### src/rtl/fetch_unit.sv
// fetch_unit: single-outstanding instruction fetch FSM (IDLE/WAIT/DISCARD)
// Ports: clk, reset (async active-low); fetch_req/pc_in/flush from control;
// imem_req/imem_addr/imem_ack/imem_rdata to instruction memory;
// instruction_out/pc_out/instr_valid/fetch_busy/misalign back to control.
// Define FETCH_TIMEOUT_EN to add a 4-bit wait counter and a timeout pulse output.
module fetch_unit (
  input  logic        clk,
  input  logic        reset,
  input  logic        fetch_req,
  input  logic [63:0] pc_in,
  input  logic        flush,
  output logic        imem_req,
  output logic [63:0] imem_addr,
  input  logic        imem_ack,
  input  logic [31:0] imem_rdata,
  output logic [31:0] instruction_out,
  output logic [63:0] pc_out,
  output logic        instr_valid,
  output logic        fetch_busy,
`ifdef FETCH_TIMEOUT_EN
  output logic        timeout,
`endif
  output logic        misalign
);
  typedef enum logic [1:0] {IDLE, WAIT, DISCARD} state_t;
  state_t state, state_nx;
  logic idle_go, start, bad, load, expire;
`ifdef FETCH_TIMEOUT_EN
  logic [3:0] cnt;
`endif
  assign imem_req   = state != IDLE;
  assign fetch_busy = state != IDLE;
  always_comb begin
    idle_go = state == IDLE && fetch_req && !flush;
    start   = idle_go && pc_in[1:0] == 2'b00;
    bad     = idle_go && pc_in[1:0] != 2'b00;
    // a flush in the ack cycle wins, so the returning word is dropped
    load    = state == WAIT && imem_ack && !flush;
`ifdef FETCH_TIMEOUT_EN
    expire  = state != IDLE && !imem_ack && cnt == 4'hf;
`else
    expire  = 1'b0;
`endif
    state_nx = start ? WAIT :
               (state == IDLE || imem_ack || expire) ? IDLE :
               (flush || state == DISCARD) ? DISCARD : WAIT;
  end
  always_ff @(posedge clk or negedge reset) begin
    if (!reset) state <= IDLE;
    else        state <= state_nx;
  end
  always_ff @(posedge clk or negedge reset) begin
    if (!reset) begin
      imem_addr       <= '0;
      instruction_out <= 32'h0000_0013;
      pc_out          <= '0;
      instr_valid     <= 1'b0;
      misalign        <= 1'b0;
    end else begin
      instr_valid <= load;
      misalign    <= bad;
      if (start) imem_addr <= pc_in;
      if (load) begin
        instruction_out <= imem_rdata;
        pc_out          <= imem_addr;
      end
    end
  end
`ifdef FETCH_TIMEOUT_EN
  // restarts on every state change, so entering WAIT or DISCARD begins at zero
  always_ff @(posedge clk or negedge reset) begin
    if (!reset) begin
      cnt     <= '0;
      timeout <= 1'b0;
    end else begin
      cnt     <= (state_nx != state || state == IDLE) ? 4'd0 : cnt + 4'd1;
      timeout <= expire;
    end
  end
`endif
endmodule
### config.mk
export PLATFORM = ihp-sg13g2
export DESIGN_NAME = fetch_unit
export DESIGN_NICKNAME = d
export VERILOG_FILES = /design/src/rtl/fetch_unit.sv
export SDC_FILE = /design/constraint.sdc
export NUM_CORES = 1
export LEC_CHECK = 0
export BUFFER_PORTS_ARGS = -buffer_cell sg13g2_buf_2
export CAP_MARGIN = 20
export CORE_ASPECT_RATIO = 1.5
export CORE_MARGIN = 22
export CORE_UTILIZATION = 30
export DETAILED_ROUTE_END_ITERATION = 12
export GPL_TIMING_DRIVEN = 0
export HOLD_SLACK_MARGIN = 0.05
export SKIP_CTS_REPAIR_TIMING = 1
export SYNTH_ARGS = -nofsm -noshare
export SYNTH_HDL_FRONTEND = slang
export SYNTH_SLANG_ARGS = --single-unit
### constraint.sdc
create_clock -name clk -period 1.5 [get_ports clk]
set_input_delay 0.3 -clock clk [delete_from_list [all_inputs] [get_ports clk]]
set_output_delay 0.3 -clock clk [all_outputs]
set_load 0.03 [all_outputs]
Word level (Yosys, flattened, before mapping)
Index checks and enable logic that the tools add are counted.

Register bits: 164. Bits of input ports: 101. Output and inout bits: 164. Logic and storage cells: 24.

Equality and inequality tests: 2. Mux-type cells: 3. Reduce and logical (&&, ||, !) cells: 13.

Operators with widths (number): 1-bit logical AND (6); 2-bit 2-to-1 mux (3); 2-bit logical NOT (2); 2-bit nonzero test (2); 2-bit by 1-bit equality test with 1-bit output, second input constant (1); 2-bit equality test, second input constant (1); 1-bit logical OR (2); 1-bit logical NOT (1).

Longest topological paths before layout
Gate-level depths: netlist (run 1).

Depth after elaboration: 5. Gate-level depth with buffers: 6. Depth with buffers taken out: 3.

Worst setup path before layout (run 1)
OpenSTA, ideal clock, no wires.

Path kind: input to register. From: in flush. To: reg pc_out[10]. Setup time: 0.123 ns. Arrival time: 0.957 ns. Data required time: 1.377 ns. Slack: 0.420 ns. Stages: 6. Buffers on the path: 3. Cell sequence: nand2b_1 > nor3_1 > buf_2 > buf_8 > buf_4 > mux2_1.

Longest elaborated chain between the ends: 2.

Ends and longest elaborated chain: start: declaration (line 11) `input logic flush,`; 1-bit logical NOT (line 38) `load = state == WAIT && imem_ack && !flush;`; 1-bit logical AND (line 38); end signal: assignment (line 65) `pc_out <= imem_addr;`; end: declaration (line 17) `output logic [63:0] pc_out,`.

No other way between the ends. A chain may end at the register's enable or synchronous reset.

Final worst setup path (run 1)
From: reg state[0]. To: reg pc_out[5].

Longest elaborated chain between the ends: 3.

Ends and longest elaborated chain: start: declaration (line 26) `state_t state, state_nx;`; start signal: assignment (line 50) `else state <= state_nx;`; 2-bit by 1-bit equality test with 1-bit output (line 38); 1-bit logical AND (2 in series) (line 38).

No other way between the ends.

==> summary.md, run 1 <==
| Metric | Value |
|---|---|
| Status | `finished, violations left` |
| Failing checks | `fanout limit` |
| Core area | `37000 µm²` |
| Top cells by count, synth | `dfrbpq_1 (164), mux2_1 (158), buf_4 (9)` |
| Internal Power | `11.6 mW` |
| # diodes | `0` |
| # rows | `62` |
| Initial antenna violation count | `0` |
| Post-synth top flop | `dfrbpq_1` |
| Post-synth top area cell | `dfrbpq_1` |
| Max Cap Viol | `0` |
| Die Y | `~280 µm` |
| Via Count | `3963` |
| Synth top area cells | `dfrbpq_1 (71%), mux2_1 (25%), buf_4 (1.2%)` |
| Clock tree root buffer cell | `buf_8` |
| Detail Placement HPWL | `roughly 22000 µm` |
| Net Sw Power | `3.45 mW` |
| Clk sinks | `around 160` |
| Post-Syn Area | `11300 µm²` |
| Share of cells above drive strength 1 | `47.1%` |
| Clock share of power | `between 30 and 40%` |
| CP required | `between 1.5 and 2 ns` |
| CTS tree | `done` |
| Pleak | `roughly 1500 nW` |
| Setup TNS | `0 ns` |
| CTS H-tree lvls | `5` |
| Clock Path Buffers | `3` |
| Post-synthesis cell type count | `16` |
| I/O pins | `265` |
| Max Clk Rate | `726 MHz` |
| Max Fanout on Critical Path | `8` |
| Setup crit end kind | `flop` |
| # Taps | `0` |
| Placed Area | `14000 µm²` |
| Vias in the first global route | `4565` |
| Reg power frac | `51.3%` |
| Register area share after synthesis | `71.1%` |
| Yosys reg bits | `164` |
| Top-area cell type share of the netlist area | `71.1%` |
| Final min period | `1.38 ns` |
| Avg WL per Cell | `37.4 µm` |
| Synth Net Count | `462` |
| Setup slack at placement | `-0.557 ns` |
| Comb pwr share | `between 10% and 20%` |
| Vias per cell | `5.46` |
| ANT nets after route | `0` |
| Setup ws final | `roughly 0.12 ns` |
| Buffers on Ports | `264` |
| Worst EP arrival | `1.63 ns` |
| Slew @ Worst Pin | `0.283 ns` |
| RePlAce Congestion | `between 0.5 and 0.6` |
| Total GRT Usage | `approximately 6.3%` |
| 1st-pass router iterations | `4` |
| 1st-iter DRT viols | `about 110` |
| Global-route wire length before repair | `~38000 µm` |
| Hold Vio Cnt, Final | `0` |
| Startpoint types | `flop` |
| Clock latency on the worst-skew pair | `0.37 ns` |
| DIE AREA | `57000 µm²` |
| Design Area, Final | `15600 µm²` |
| Crit Path Class | `reg2reg` |
| DIE WIDTH | `202 µm` |
| Maximum VDD drop | `7.05 mV` |
| Clk_skew | `~0.0085 ns` |
| DR DRC count | `0` |
| CTS buffer count | `around 50` |
| Initial Utilization | `30.5%` |
| Filler instances | `approximately 2100` |
| Largest net degree at the start of global routing | `17` |
| Final max-slew violation count | `0` |
| Synth Area per Inst | `31.3 µm²` |
| Final count of negative-setup-slack endpoints | `0` |
| RSZ-0062 raised after global routing | `no` |
| Area delta synth->final | `38.4%` |
| Switch share | `22.8%` |
| Nets | `825` |
| Cell with the most instances after synthesis | `dfrbpq_1` |
| YS warnings | `1` |
| Power per cell area | `967 nW/µm²` |
| GRT overflow | `0` |
| Worst slew margin | `between 80% and 90%` |
| Post-Route WL | `27200 µm` |
| Clk pin slew, worst setup/hold paths | `0.03 ns` |
| Post-Syn Instances | `361` |
| Hold Crit Class | `in2reg` |
| Period Utilization, post-route | `roughly nine tenths` |
| Max-fanout violation count | `1` |
## metal layers
layer   wire length [µm]  part of all wire, %  vias to the layer above  track usage (%)
Metal5                 0                    0                        -                0
Metal4                20                0.074                        0                0
Metal3             13200                   49                        8             10.9
Metal2             14000                   51                     1812             14.7
Metal1                 -                    -                     2143                -
## final cells by class
class / count / area (µm²) / share of cell area (%)
flip-flops and latches: 164 / 8030 / 51.4
multi-input cells: 171 / 2990 / 19.1
repair buffers: 312 / 2800 / 17.9
clock buffers: 49 / 1500 / 9.63
plain buffers: 19 / 240 / 1.53
inverters: 7 / 38.1 / 0.244
clock inverters: 4 / 21.8 / 0.139
## per-stage QoR
step           hold slack, ns  total power [mW]  utilization [%]  cells
2_1_floorplan           0.280              9.29                -    361
3_3_place_gp            0.280              10.5             37.0    625
3_5_place_dp            0.280              10.6             37.9    671
4_1_cts                0.0132              15.2             42.0    724
5_1_grt                0.0678              15.6             42.2    726
6_report                0.109              15.1             42.2    726
## worst max-delay path, stage by stage, from the launching register on
cell and delay (ns):
dfrbpq_1 0.20, nand2b_1 0.10, nor3_1 0.11, buf_4 0.15, buf_2 0.11, buf_2 0.10, buf_1 0.25, mux2_1 0.22
## state kept, by name (all words and copies together) (netlist names)
register         cells
misalign             1
instr_valid          1
instruction_out     32
pc_out              64
imem_addr           64
state                2
## kinds of logic (layout without fill, tap and decap cells)
group | after synthesis | in the layout | synth area share [%]
compound gates | 2 | 2 | 0.161
mux | 158 | 158 | 25.4
buf+inv | 26 | 391 | 2.41
flops | 164 | 164 | 71.1
simple gates | 11 | 11 | 0.900
## final timing paths
check | slack, ns | cells past startpoint | from | endpoint
worst max-delay path | 0.12 | 7 | state[0] | pc_out[5]
worst min-delay path | 0.11 | 3 | fetch_req | misalign
worst max register to register | 0.12 | 7 | state[0] | pc_out[5]
worst min register to register | 0.28 | 1 | imem_addr[1] | imem_addr[1]
max in group asynchronous | 0.46 | 5 | reset | instr_valid
min in group asynchronous | 0.47 | 3 | reset | imem_addr[1]
## power groups by stage
| stage | sequential, mW | combinational [mW] | clock [mW] |
|---|---|---|---|
| 3_3_place_gp | 7.81 | 2.74 | 0 |
| 6_report | 7.75 | 2.74 | 4.62 |
| 3_5_place_dp | 7.81 | 2.77 | 0 |
| 2_1_floorplan | 8.70 | 0.592 | 0 |
| 4_1_cts | 7.77 | 2.77 | 4.70 |
| 5_1_grt | 7.85 | 2.89 | 4.87 |
## layout by cell type (no fill, tap or decap), drive strengths merged
master and instances:
a21oi 1, and2 2, buf 379, dfrbpq 164, dlygate4sd3 1, inv 11, mux2 158, nand2 1
nand2b 3, nor2 1, nor3 2, o21ai 1, or2 1, or4 1
Power figures use the tool's default switching activity.
==> run 2: changes to the inputs <==
--- a/config.mk
+++ b/config.mk
@@ -5,6 +5,7 @@
 export SDC_FILE = /design/constraint.sdc
 export NUM_CORES = 1
 export LEC_CHECK = 0
+export ABC_AREA = 1
 export BUFFER_PORTS_ARGS = -buffer_cell sg13g2_buf_2
 export CAP_MARGIN = 20
 export CORE_ASPECT_RATIO = 1.5
==> constraint.sdc (replaced) <==
create_clock -name clk -period 1.15 [get_ports clk]
set_input_delay 0.23 -clock clk [delete_from_list [all_inputs] [get_ports clk]]
set_output_delay 0.23 -clock clk [all_outputs]
set_load 0.03 [all_outputs]
==> run 2 against run 1 <==
  * The flow still finishes with violations (fanout limit)
  * Utilization increased by 2.5 points
  * Non-clock buffer count increased by 145
  * Sequential share of layout area decreased by 9.6 points
  * Total power increased by 34%
  * First-iteration DRC count increased to 3.1 times the previous value
  * Clock power increased by 31%
  * Cell count increased by 64%
  * Critical path type unchanged
  * Largest cell class unchanged
  * Largest power group unchanged
==> summary.md, run 2 <==
| Metric | Value |
|---|---|
| Commonest non-fill, non-tap cells in the layout | `buf_2 (281), nand2_1 (163), dfrbpq_1 (162), inv_1 (106)` |
| Top-area cell type share of the netlist area | `61.9% (-9.2 points)` |
| Startpoint types | `flop` |
| DIE AREA | `63900 µm² (+12%)` |
| Detail Placement HPWL | `28400 µm (+29%)` |
| Global-route wire length before repair | `49900 µm (+30%)` |
| YS warnings | `1 (unchanged)` |
| Pwr Total | `20.3 mW (+34%)` |
| Clk sinks | `164 (unchanged)` |
| Switch share | `24.7% (+1.9 points)` |
| Register area share after synthesis | `61.9% (-9.2 points)` |
| Vias in the first global route | `6259 (+37%)` |
| Max Fanout on Critical Path | `8 (unchanged)` |
| Max Clk Rate | `892 MHz (+23%)` |
| Setup crit end kind | `flop` |
| Top cells by count, synth | `dfrbpq_1 (164), nand2_1 (163), inv_1 (103)` |
| 1st-pass router iterations | `4 (unchanged)` |
| Via Count | `6430 (+62%)` |
| Period Utilization, post-route | `97.4% (+5.6 points)` |
| Clk_skew | `0.00742 ns (-0.00111 ns)` |
| Post-Route WL | `37000 µm (+36%)` |
| Reg2reg path depth | `10 (+3)` |
| Comb pwr share | `20.2% (+2.1 points)` |
| CTS H-tree lvls | `5 (unchanged)` |
| Cell with the most instances after synthesis | `dfrbpq_1` |
| Clock Path Buffers | `3 (unchanged)` |
| Reg2reg end | `instruction_out[16]` |
| DR DRC count | `0 (unchanged)` |
| Share of cells above drive strength 1 | `37.5% (-9.6 points)` |
| Nets | `1289 (+56%)` |
| Buffers on Ports | `264 (unchanged)` |
| Die Y | `299 µm (+6.1%)` |
| Final count of negative-setup-slack endpoints | `0 (unchanged)` |
| CP required | `1.40 ns (-0.35 ns)` |
| R2r startpoint | `state[0]` |
| Avg WL per Cell | `31.1 µm (-17%)` |
| CTS tree | `done` |
| GRT overflow | `0 (unchanged)` |
| Reg2reg setup slack | `0.03 ns (-0.09 ns)` |
| Synth Net Count | `806 (+74%)` |
| Slew @ Worst Pin | `0.266 ns (-0.0177 ns)` |
| Final max-slew violation count | `0 (unchanged)` |
| Filler instances | `2521 (+18%)` |
| Net Sw Power | `5.01 mW (+45%)` |
| Pleak | `1650 nW (+12%)` |
| Vias per cell | `5.40 (-1.0%)` |
| Synth top area cells | `dfrbpq_1 (62%), nand2_1 (9.1%), o21ai_1 (6.8%)` |
| Initial antenna violation count | `0 (unchanged)` |
| Max-fanout violation count | `1 (unchanged)` |
| # rows | `67 (+8.1%)` |
| ANT nets after route | `0 (unchanged)` |
| Register area | `8040 µm² (about the same)` |
| Hold Slack | `0.0954 ns (-0.0139 ns)` |
| I/O pins | `265 (unchanged)` |
| Worst EP arrival | `1.37 ns (-0.26 ns)` |
| Reg power frac | `50.0% (-1.3 points)` |
| Total GRT Usage | `7.30% (+0.99 points)` |
| Clock tree root buffer cell | `buf_8` |
| Synth Area per Inst | `18.4 µm² (-41%)` |
| DIE WIDTH | `214 µm (+5.6%)` |
| Multi-input gate area | `3370 µm² (+13%)` |
| Post-Syn Instances | `705 (+95%)` |
| Commonest non-fill, non-tap cell in the layout | `buf_2` |
| Power per cell area | `1060 nW/µm² (+9.2%)` |
| Top Registers | `imem_addr (64), pc_out (64), instruction_out (32)` |
| Hold Crit Class | `in2reg` |
| Post-synthesis cell type count | `15 (-1)` |
| Internal Power | `15.3 mW (+31%)` |
| Area delta synth->final | `47.9%` |
| # Taps | `0 (unchanged)` |
| CP endpoint | `instruction_out[16]` |
| Initial Utilization | `30.2% (-0.26 points)` |
| # diodes | `0 (unchanged)` |
| Post-synth top flop | `dfrbpq_1` |
| Crit Path Class | `reg2reg` |
| Post-synth top area cell | `dfrbpq_1` |
| RePlAce Congestion | `0.543 (-9.5%)` |
| CP startpoint | `state[0]` |
| Post-Syn Area | `13000 µm² (+15%)` |
| Failing checks | `fanout limit` |
| Clock latency on the worst-skew pair | `0.38 ns (about the same)` |
| Hold Vio Cnt, Final | `0 (unchanged)` |
| 1st-iter DRT viols | `325 (+210%)` |
| Clock share of power | `29.9% (-0.7 points)` |
| CTS buffer count | `49 (unchanged)` |
| Worst slew margin | `89.4% (+0.71 points)` |
| Status | `finished, violations left` |
| Largest net degree at the start of global routing | `17 (unchanged)` |
| Clk pin slew, worst setup/hold paths | `0.03 ns (about the same)` |
| RSZ-0062 raised after global routing | `yes` |
| Final min period | `1.12 ns (-0.257 ns)` |
| Max Cap Viol | `0 (unchanged)` |
| Core area | `42900 µm² (+16%)` |
| Yosys reg bits | `164 (unchanged)` |
| Maximum VDD drop | `10.6 mV (+50%)` |
==> run 2: worst min-delay path by stage <==
stage | from | endpoint | slack, ns | cells after the start
final | flush | state[1] | 0.1 | 3
after global routing | flush | state[1] | 0.09 | 3
after CTS | imem_rdata[0] | instruction_out[0] | -0.05 | 2
after detailed placement | imem_addr[0] | imem_addr[0] | 0.28 | 2
after global placement | pc_out[28] | pc_out[28] | 0.28 | 2
after floorplan | instruction_out[0] | instruction_out[0] | 0.27 | 2
==> run 2: cell type report <==
type / instances / area share (%)
multi-input combinational: 393 / 17.6
buffer: 44 / 5.30
inverter: 104 / 2.99
clock inverter: 4 / 0.113
clock buffer: 49 / 7.83
timing repair buffer: 432 / 24.3
sequential: 164 / 41.9
==> run 2: per-layer routing <==
layer | wire length (µm) | track usage, % | vias up
Metal5 | 0 | 0 | -
Metal3 | 14100 | 10.2 | 144
Metal4 | 1480 | 0.360 | 0
Metal1 | - | - | 3308
Metal2 | 21400 | 19.7 | 2978
==> run 2: metrics by stage <==
| stage | cells | utilization [%] | setup slack (ns) | cell area (µm²) | TNS, ns |
|---|---|---|---|---|---|
| 6_report | 1190 | 44.7 | 0.0294 | 19200 | 0 |
| 5_1_grt | 1190 | 44.7 | -0.0335 | 19200 | -0.0573 |
| 4_1_cts | 1092 | 40.6 | -0.501 | 17400 | -44.11 |
| 3_5_place_dp | 1039 | 37.0 | -0.890 | 15900 | -98.68 |
| 3_3_place_gp | 969 | 35.8 | -1.41 | 15400 | -216.73 |
| 2_1_floorplan | 705 | - | 0.256 | 13000 | 0 |
==> run 2: power by group through the flow <==
stage	Sequential [mW]	Clock (mW)	Combinational, mW
5_1_grt	10.2	6.40	4.41
3_3_place_gp	10.2	0	3.82
2_1_floorplan	11.3	0	0.934
4_1_cts	10.1	6.16	3.92
3_5_place_dp	10.2	0	3.90
6_report	10.1	6.05	4.09
==> run 2: cell families (layout without fill, tap and decap cells) <==
kind of cell / count (synthesis) / count (layout) / share of synthesized area, %
AOI/OAI and AO/OA: 97 / 97 / 6.78
DFF: 164 / 164 / 61.9
buffers and inverters: 148 / 633 / 12.1
and+or+nand+nor: 296 / 296 / 19.2
==> run 2: critical path, stage by stage, from the launching register on <==
cell and delay, ns:
dfrbpq_2 0.20, inv_4 0.03, nor2_2 0.07, nand2_1 0.07
buf_4 0.10, buf_8 0.09, buf_8 0.11, buf_8 0.09
buf_2 0.12, nand2_1 0.07, o21ai_1 0.06
==> run 3: changes to the inputs <==
--- a/config.mk
+++ b/config.mk
@@ -5,7 +5,6 @@
 export SDC_FILE = /design/constraint.sdc
 export NUM_CORES = 1
 export LEC_CHECK = 0
-export ABC_AREA = 1
 export BUFFER_PORTS_ARGS = -buffer_cell sg13g2_buf_2
 export CAP_MARGIN = 20
 export CORE_ASPECT_RATIO = 1.5
==> run 3 against run 2 <==
  * The flow finishes with violations (fanout limit, setup timing)
  * Sequential power about the same
  * Sequential share of layout area increased by 2.7 points
  * Cell area decreased by 6.0%
  * Fmax decreased by 4.7%
  * Via count decreased by 30%
  * Total power decreased by 1.1%
  * Die area decreased by 11%
  * Non-clock buffer count decreased by 40
  * Clock power about the same
  * Register-to-register slack got worse by 0.05 ns
  * Largest cell class unchanged
  * Largest power group unchanged
==> summary.md, run 3 (synthesized netlist as in run 1, its figures left out) <==
| Metric | Value |
|---|---|
| CP required | `0.92 ns (-0.48 ns)` |
| Largest delay contributor family on the critical path | `buffers and inverters` |
| Max Cap Viol | `0 (unchanged)` |
| RePlAce Congestion | `0.600 (+10%)` |
| Comb pwr share | `19.4% (-0.8 points)` |
| Worst slew margin | `90.3% (+0.93 points)` |
| DIE WIDTH | `202 µm (-5.3%)` |
| Reg2reg setup slack | `-0.02 ns (-0.05 ns)` |
| Reg power frac | `50.5% (+0.5 points)` |
| Hold Crit Class | `in2reg` |
| CTS tree | `done` |
| CTS buffer count | `49 (unchanged)` |
| Max Clk Rate | `851 MHz (-4.7%)` |
| Register area | `8040 µm² (unchanged)` |
| Sum of buffers and inverters on the critical path | `3 (-3)` |
| RSZ-0062 raised after global routing | `yes` |
| Clock Path Buffers | `3 (unchanged)` |
| Startpoint types | `flop` |
| CTS H-tree lvls | `5 (unchanged)` |
| DR DRC count | `0 (unchanged)` |
| Filler instances | `1919 (-24%)` |
| Avg WL per Cell | `36.1 µm (+16%)` |
| I/O pins | `265 (unchanged)` |
| Clock latency on the worst-skew pair | `0.37 ns (about the same)` |
| Crit Path Class | `reg2out` |
| Clk pin slew, worst setup/hold paths | `0.03 ns (about the same)` |
| Buffers on Ports | `264 (unchanged)` |
| 1st-pass router iterations | `4 (unchanged)` |
| Max-fanout violation count | `1 (unchanged)` |
| Detail Placement HPWL | `22000 µm (-23%)` |
| # Taps | `0 (unchanged)` |
| Max Fanout on Critical Path | `3 (-5)` |
| Crit-path max cell delay | `0.19 ns (about the same)` |
| Final count of negative-setup-slack endpoints | `13 (+13)` |
| Slew @ Worst Pin | `0.242 ns (-0.0233 ns)` |
| Share of cells above drive strength 1 | `42.8% (+5.4 points)` |
| Net Sw Power | `4.62 mW (-7.8%)` |
| Area delta synth->final | `59.9%` |
| Final min period | `1.18 ns (+0.0547 ns)` |
| Worst path cell trace | `or2_1 -> buf_2 -> buf_1 -> buf_4` |
| # diodes | `0 (unchanged)` |
| Metal4 WL post-DR | `187 µm (-87%)` |
| Top Registers | `imem_addr (64), pc_out (64), instruction_out (32)` |
| Core area | `37000 µm² (-14%)` |
| Setup ws final | `-0.0253 ns (-0.0547 ns)` |
| GRT overflow | `0 (unchanged)` |
| Internal Power | `15.4 mW (+1.1%)` |
| Largest net degree at the start of global routing | `17 (unchanged)` |
| Commonest non-fill, non-tap cells in the layout | `buf_2 (270), dfrbpq_1 (162), mux2_1 (158), dlygate4sd3_1 (97), buf_8 (43)` |
| Clock share of power | `30.1% (+0.2 points)` |
| Clk_skew | `0.00820 ns (+0.000775 ns)` |
| Clk sinks | `164 (unchanged)` |
| Via Count | `4512 (-30%)` |
| 1st-iter DRT viols | `134 (-59%)` |
| Vias per cell | `5.43 (+0.49%)` |
| Post-Route WL | `30000 µm (-19%)` |
| Initial Utilization | `30.5% (+0.26 points)` |
| Switch share | `23.0% (-1.7 points)` |
| Failing checks | `fanout limit, setup timing` |
| Pleak | `1390 nW (-16%)` |
| Slowest cell on crit path | `dfrbpq_2` |
| Max layer used | `Metal4` |
| Maximum VDD drop | `11.2 mV (+5.8%)` |
| Die Y | `282 µm (-5.7%)` |
| Commonest non-fill, non-tap cell in the layout | `buf_2` |
| Initial antenna violation count | `0 (unchanged)` |
| Period Utilization, post-route | `102% (+4.8 points)` |
| Hold Vio Cnt, Final | `0 (unchanged)` |
| Multi-input gate area | `2990 µm² (-11%)` |
| # rows | `62 (-7.5%)` |
| DIE AREA | `57000 µm² (-11%)` |
| Pwr Total | `20.0 mW (-1.1%)` |
| Nets | `930 (-28%)` |
| Global-route wire length before repair | `38400 µm (-23%)` |
| Final max-slew violation count | `0 (unchanged)` |
| Metal3 Wirelength | `13800 µm (-2.2%)` |
| Power per cell area | `1110 nW/µm² (+5.2%)` |
| Total GRT Usage | `6.31% (-0.99 points)` |
| Status | `finished, violations left` |
| Vias in the first global route | `4565 (-27%)` |
| Setup crit end kind | `output port` |
| Clock tree root buffer cell | `buf_8` |
| Worst EP arrival | `0.95 ns (-0.42 ns)` |
| Sum of routed wire segments on Metal2 | `16000 µm (-25%)` |
| ANT nets after route | `0 (unchanged)` |
| Setup TNS | `-0.0932 ns (-0.0932 ns)` |
-- run 3: power by group through the flow --
stage | Combinational [mW] | Clock (mW) | Sequential, mW
floorplan | 0.772 | 0 | 11.3
global placement | 3.57 | 0 | 10.2
detailed placement | 3.61 | 0 | 10.2
CTS | 3.62 | 6.13 | 10.1
global route | 4.08 | 6.37 | 10.3
finish | 3.88 | 6.03 | 10.1
-- run 3: final cells by class --
type                            count  share of cell area (%)
Inverter                            7                   0.211
Clock inverter                      4                   0.121
Multi-Input combinational cell    171                    16.6
Buffer                             19                    2.96
Clock buffer                       49                    8.33
Timing Repair Buffer              417                    27.3
Sequential cell                   164                    44.5
-- run 3: tightest hold or removal path, stage by stage --
cell	delay, ns
buf_2	0.05
inv_1	0.03
mux2_1	0.11
-- run 3: through the flow --
stage	hold slack (ns)	util, %	instance area (µm²)	setup WS [ns]	cells
after floorplan	0.280	-	11300	0.0990	361
after global routing	0.0640	48.8	18100	-0.0943	831
after detailed placement	0.280	37.9	14000	-0.837	671
final	0.0847	48.8	18100	-0.0253	831
after CTS	-0.0568	42.0	15500	-0.747	724
after global placement	0.280	37.0	13700	-1.37	625
-- run 3: metal layers --
| layer | vias up | GRT usage [%] |
|---|---|---|
| Metal1 | 2365 | - |
| Metal2 | 2115 | 14.7 |
| Metal3 | 32 | 10.9 |
| Metal4 | 0 | 0 |
| Metal5 | - | 0 |
-- run 3: worst paths after layout --
check                                    from                  to  cells past startpoint
worst min-delay path            imem_rdata[1]  instruction_out[1]                      3
max in group asynchronous               reset         instr_valid                      5
worst min register to register   imem_addr[1]        imem_addr[1]                      1
worst max register to register       state[0]       imem_addr[58]                      7
min in group asynchronous               reset        imem_addr[1]                      3
worst max-delay path                 state[0]            imem_req                      4
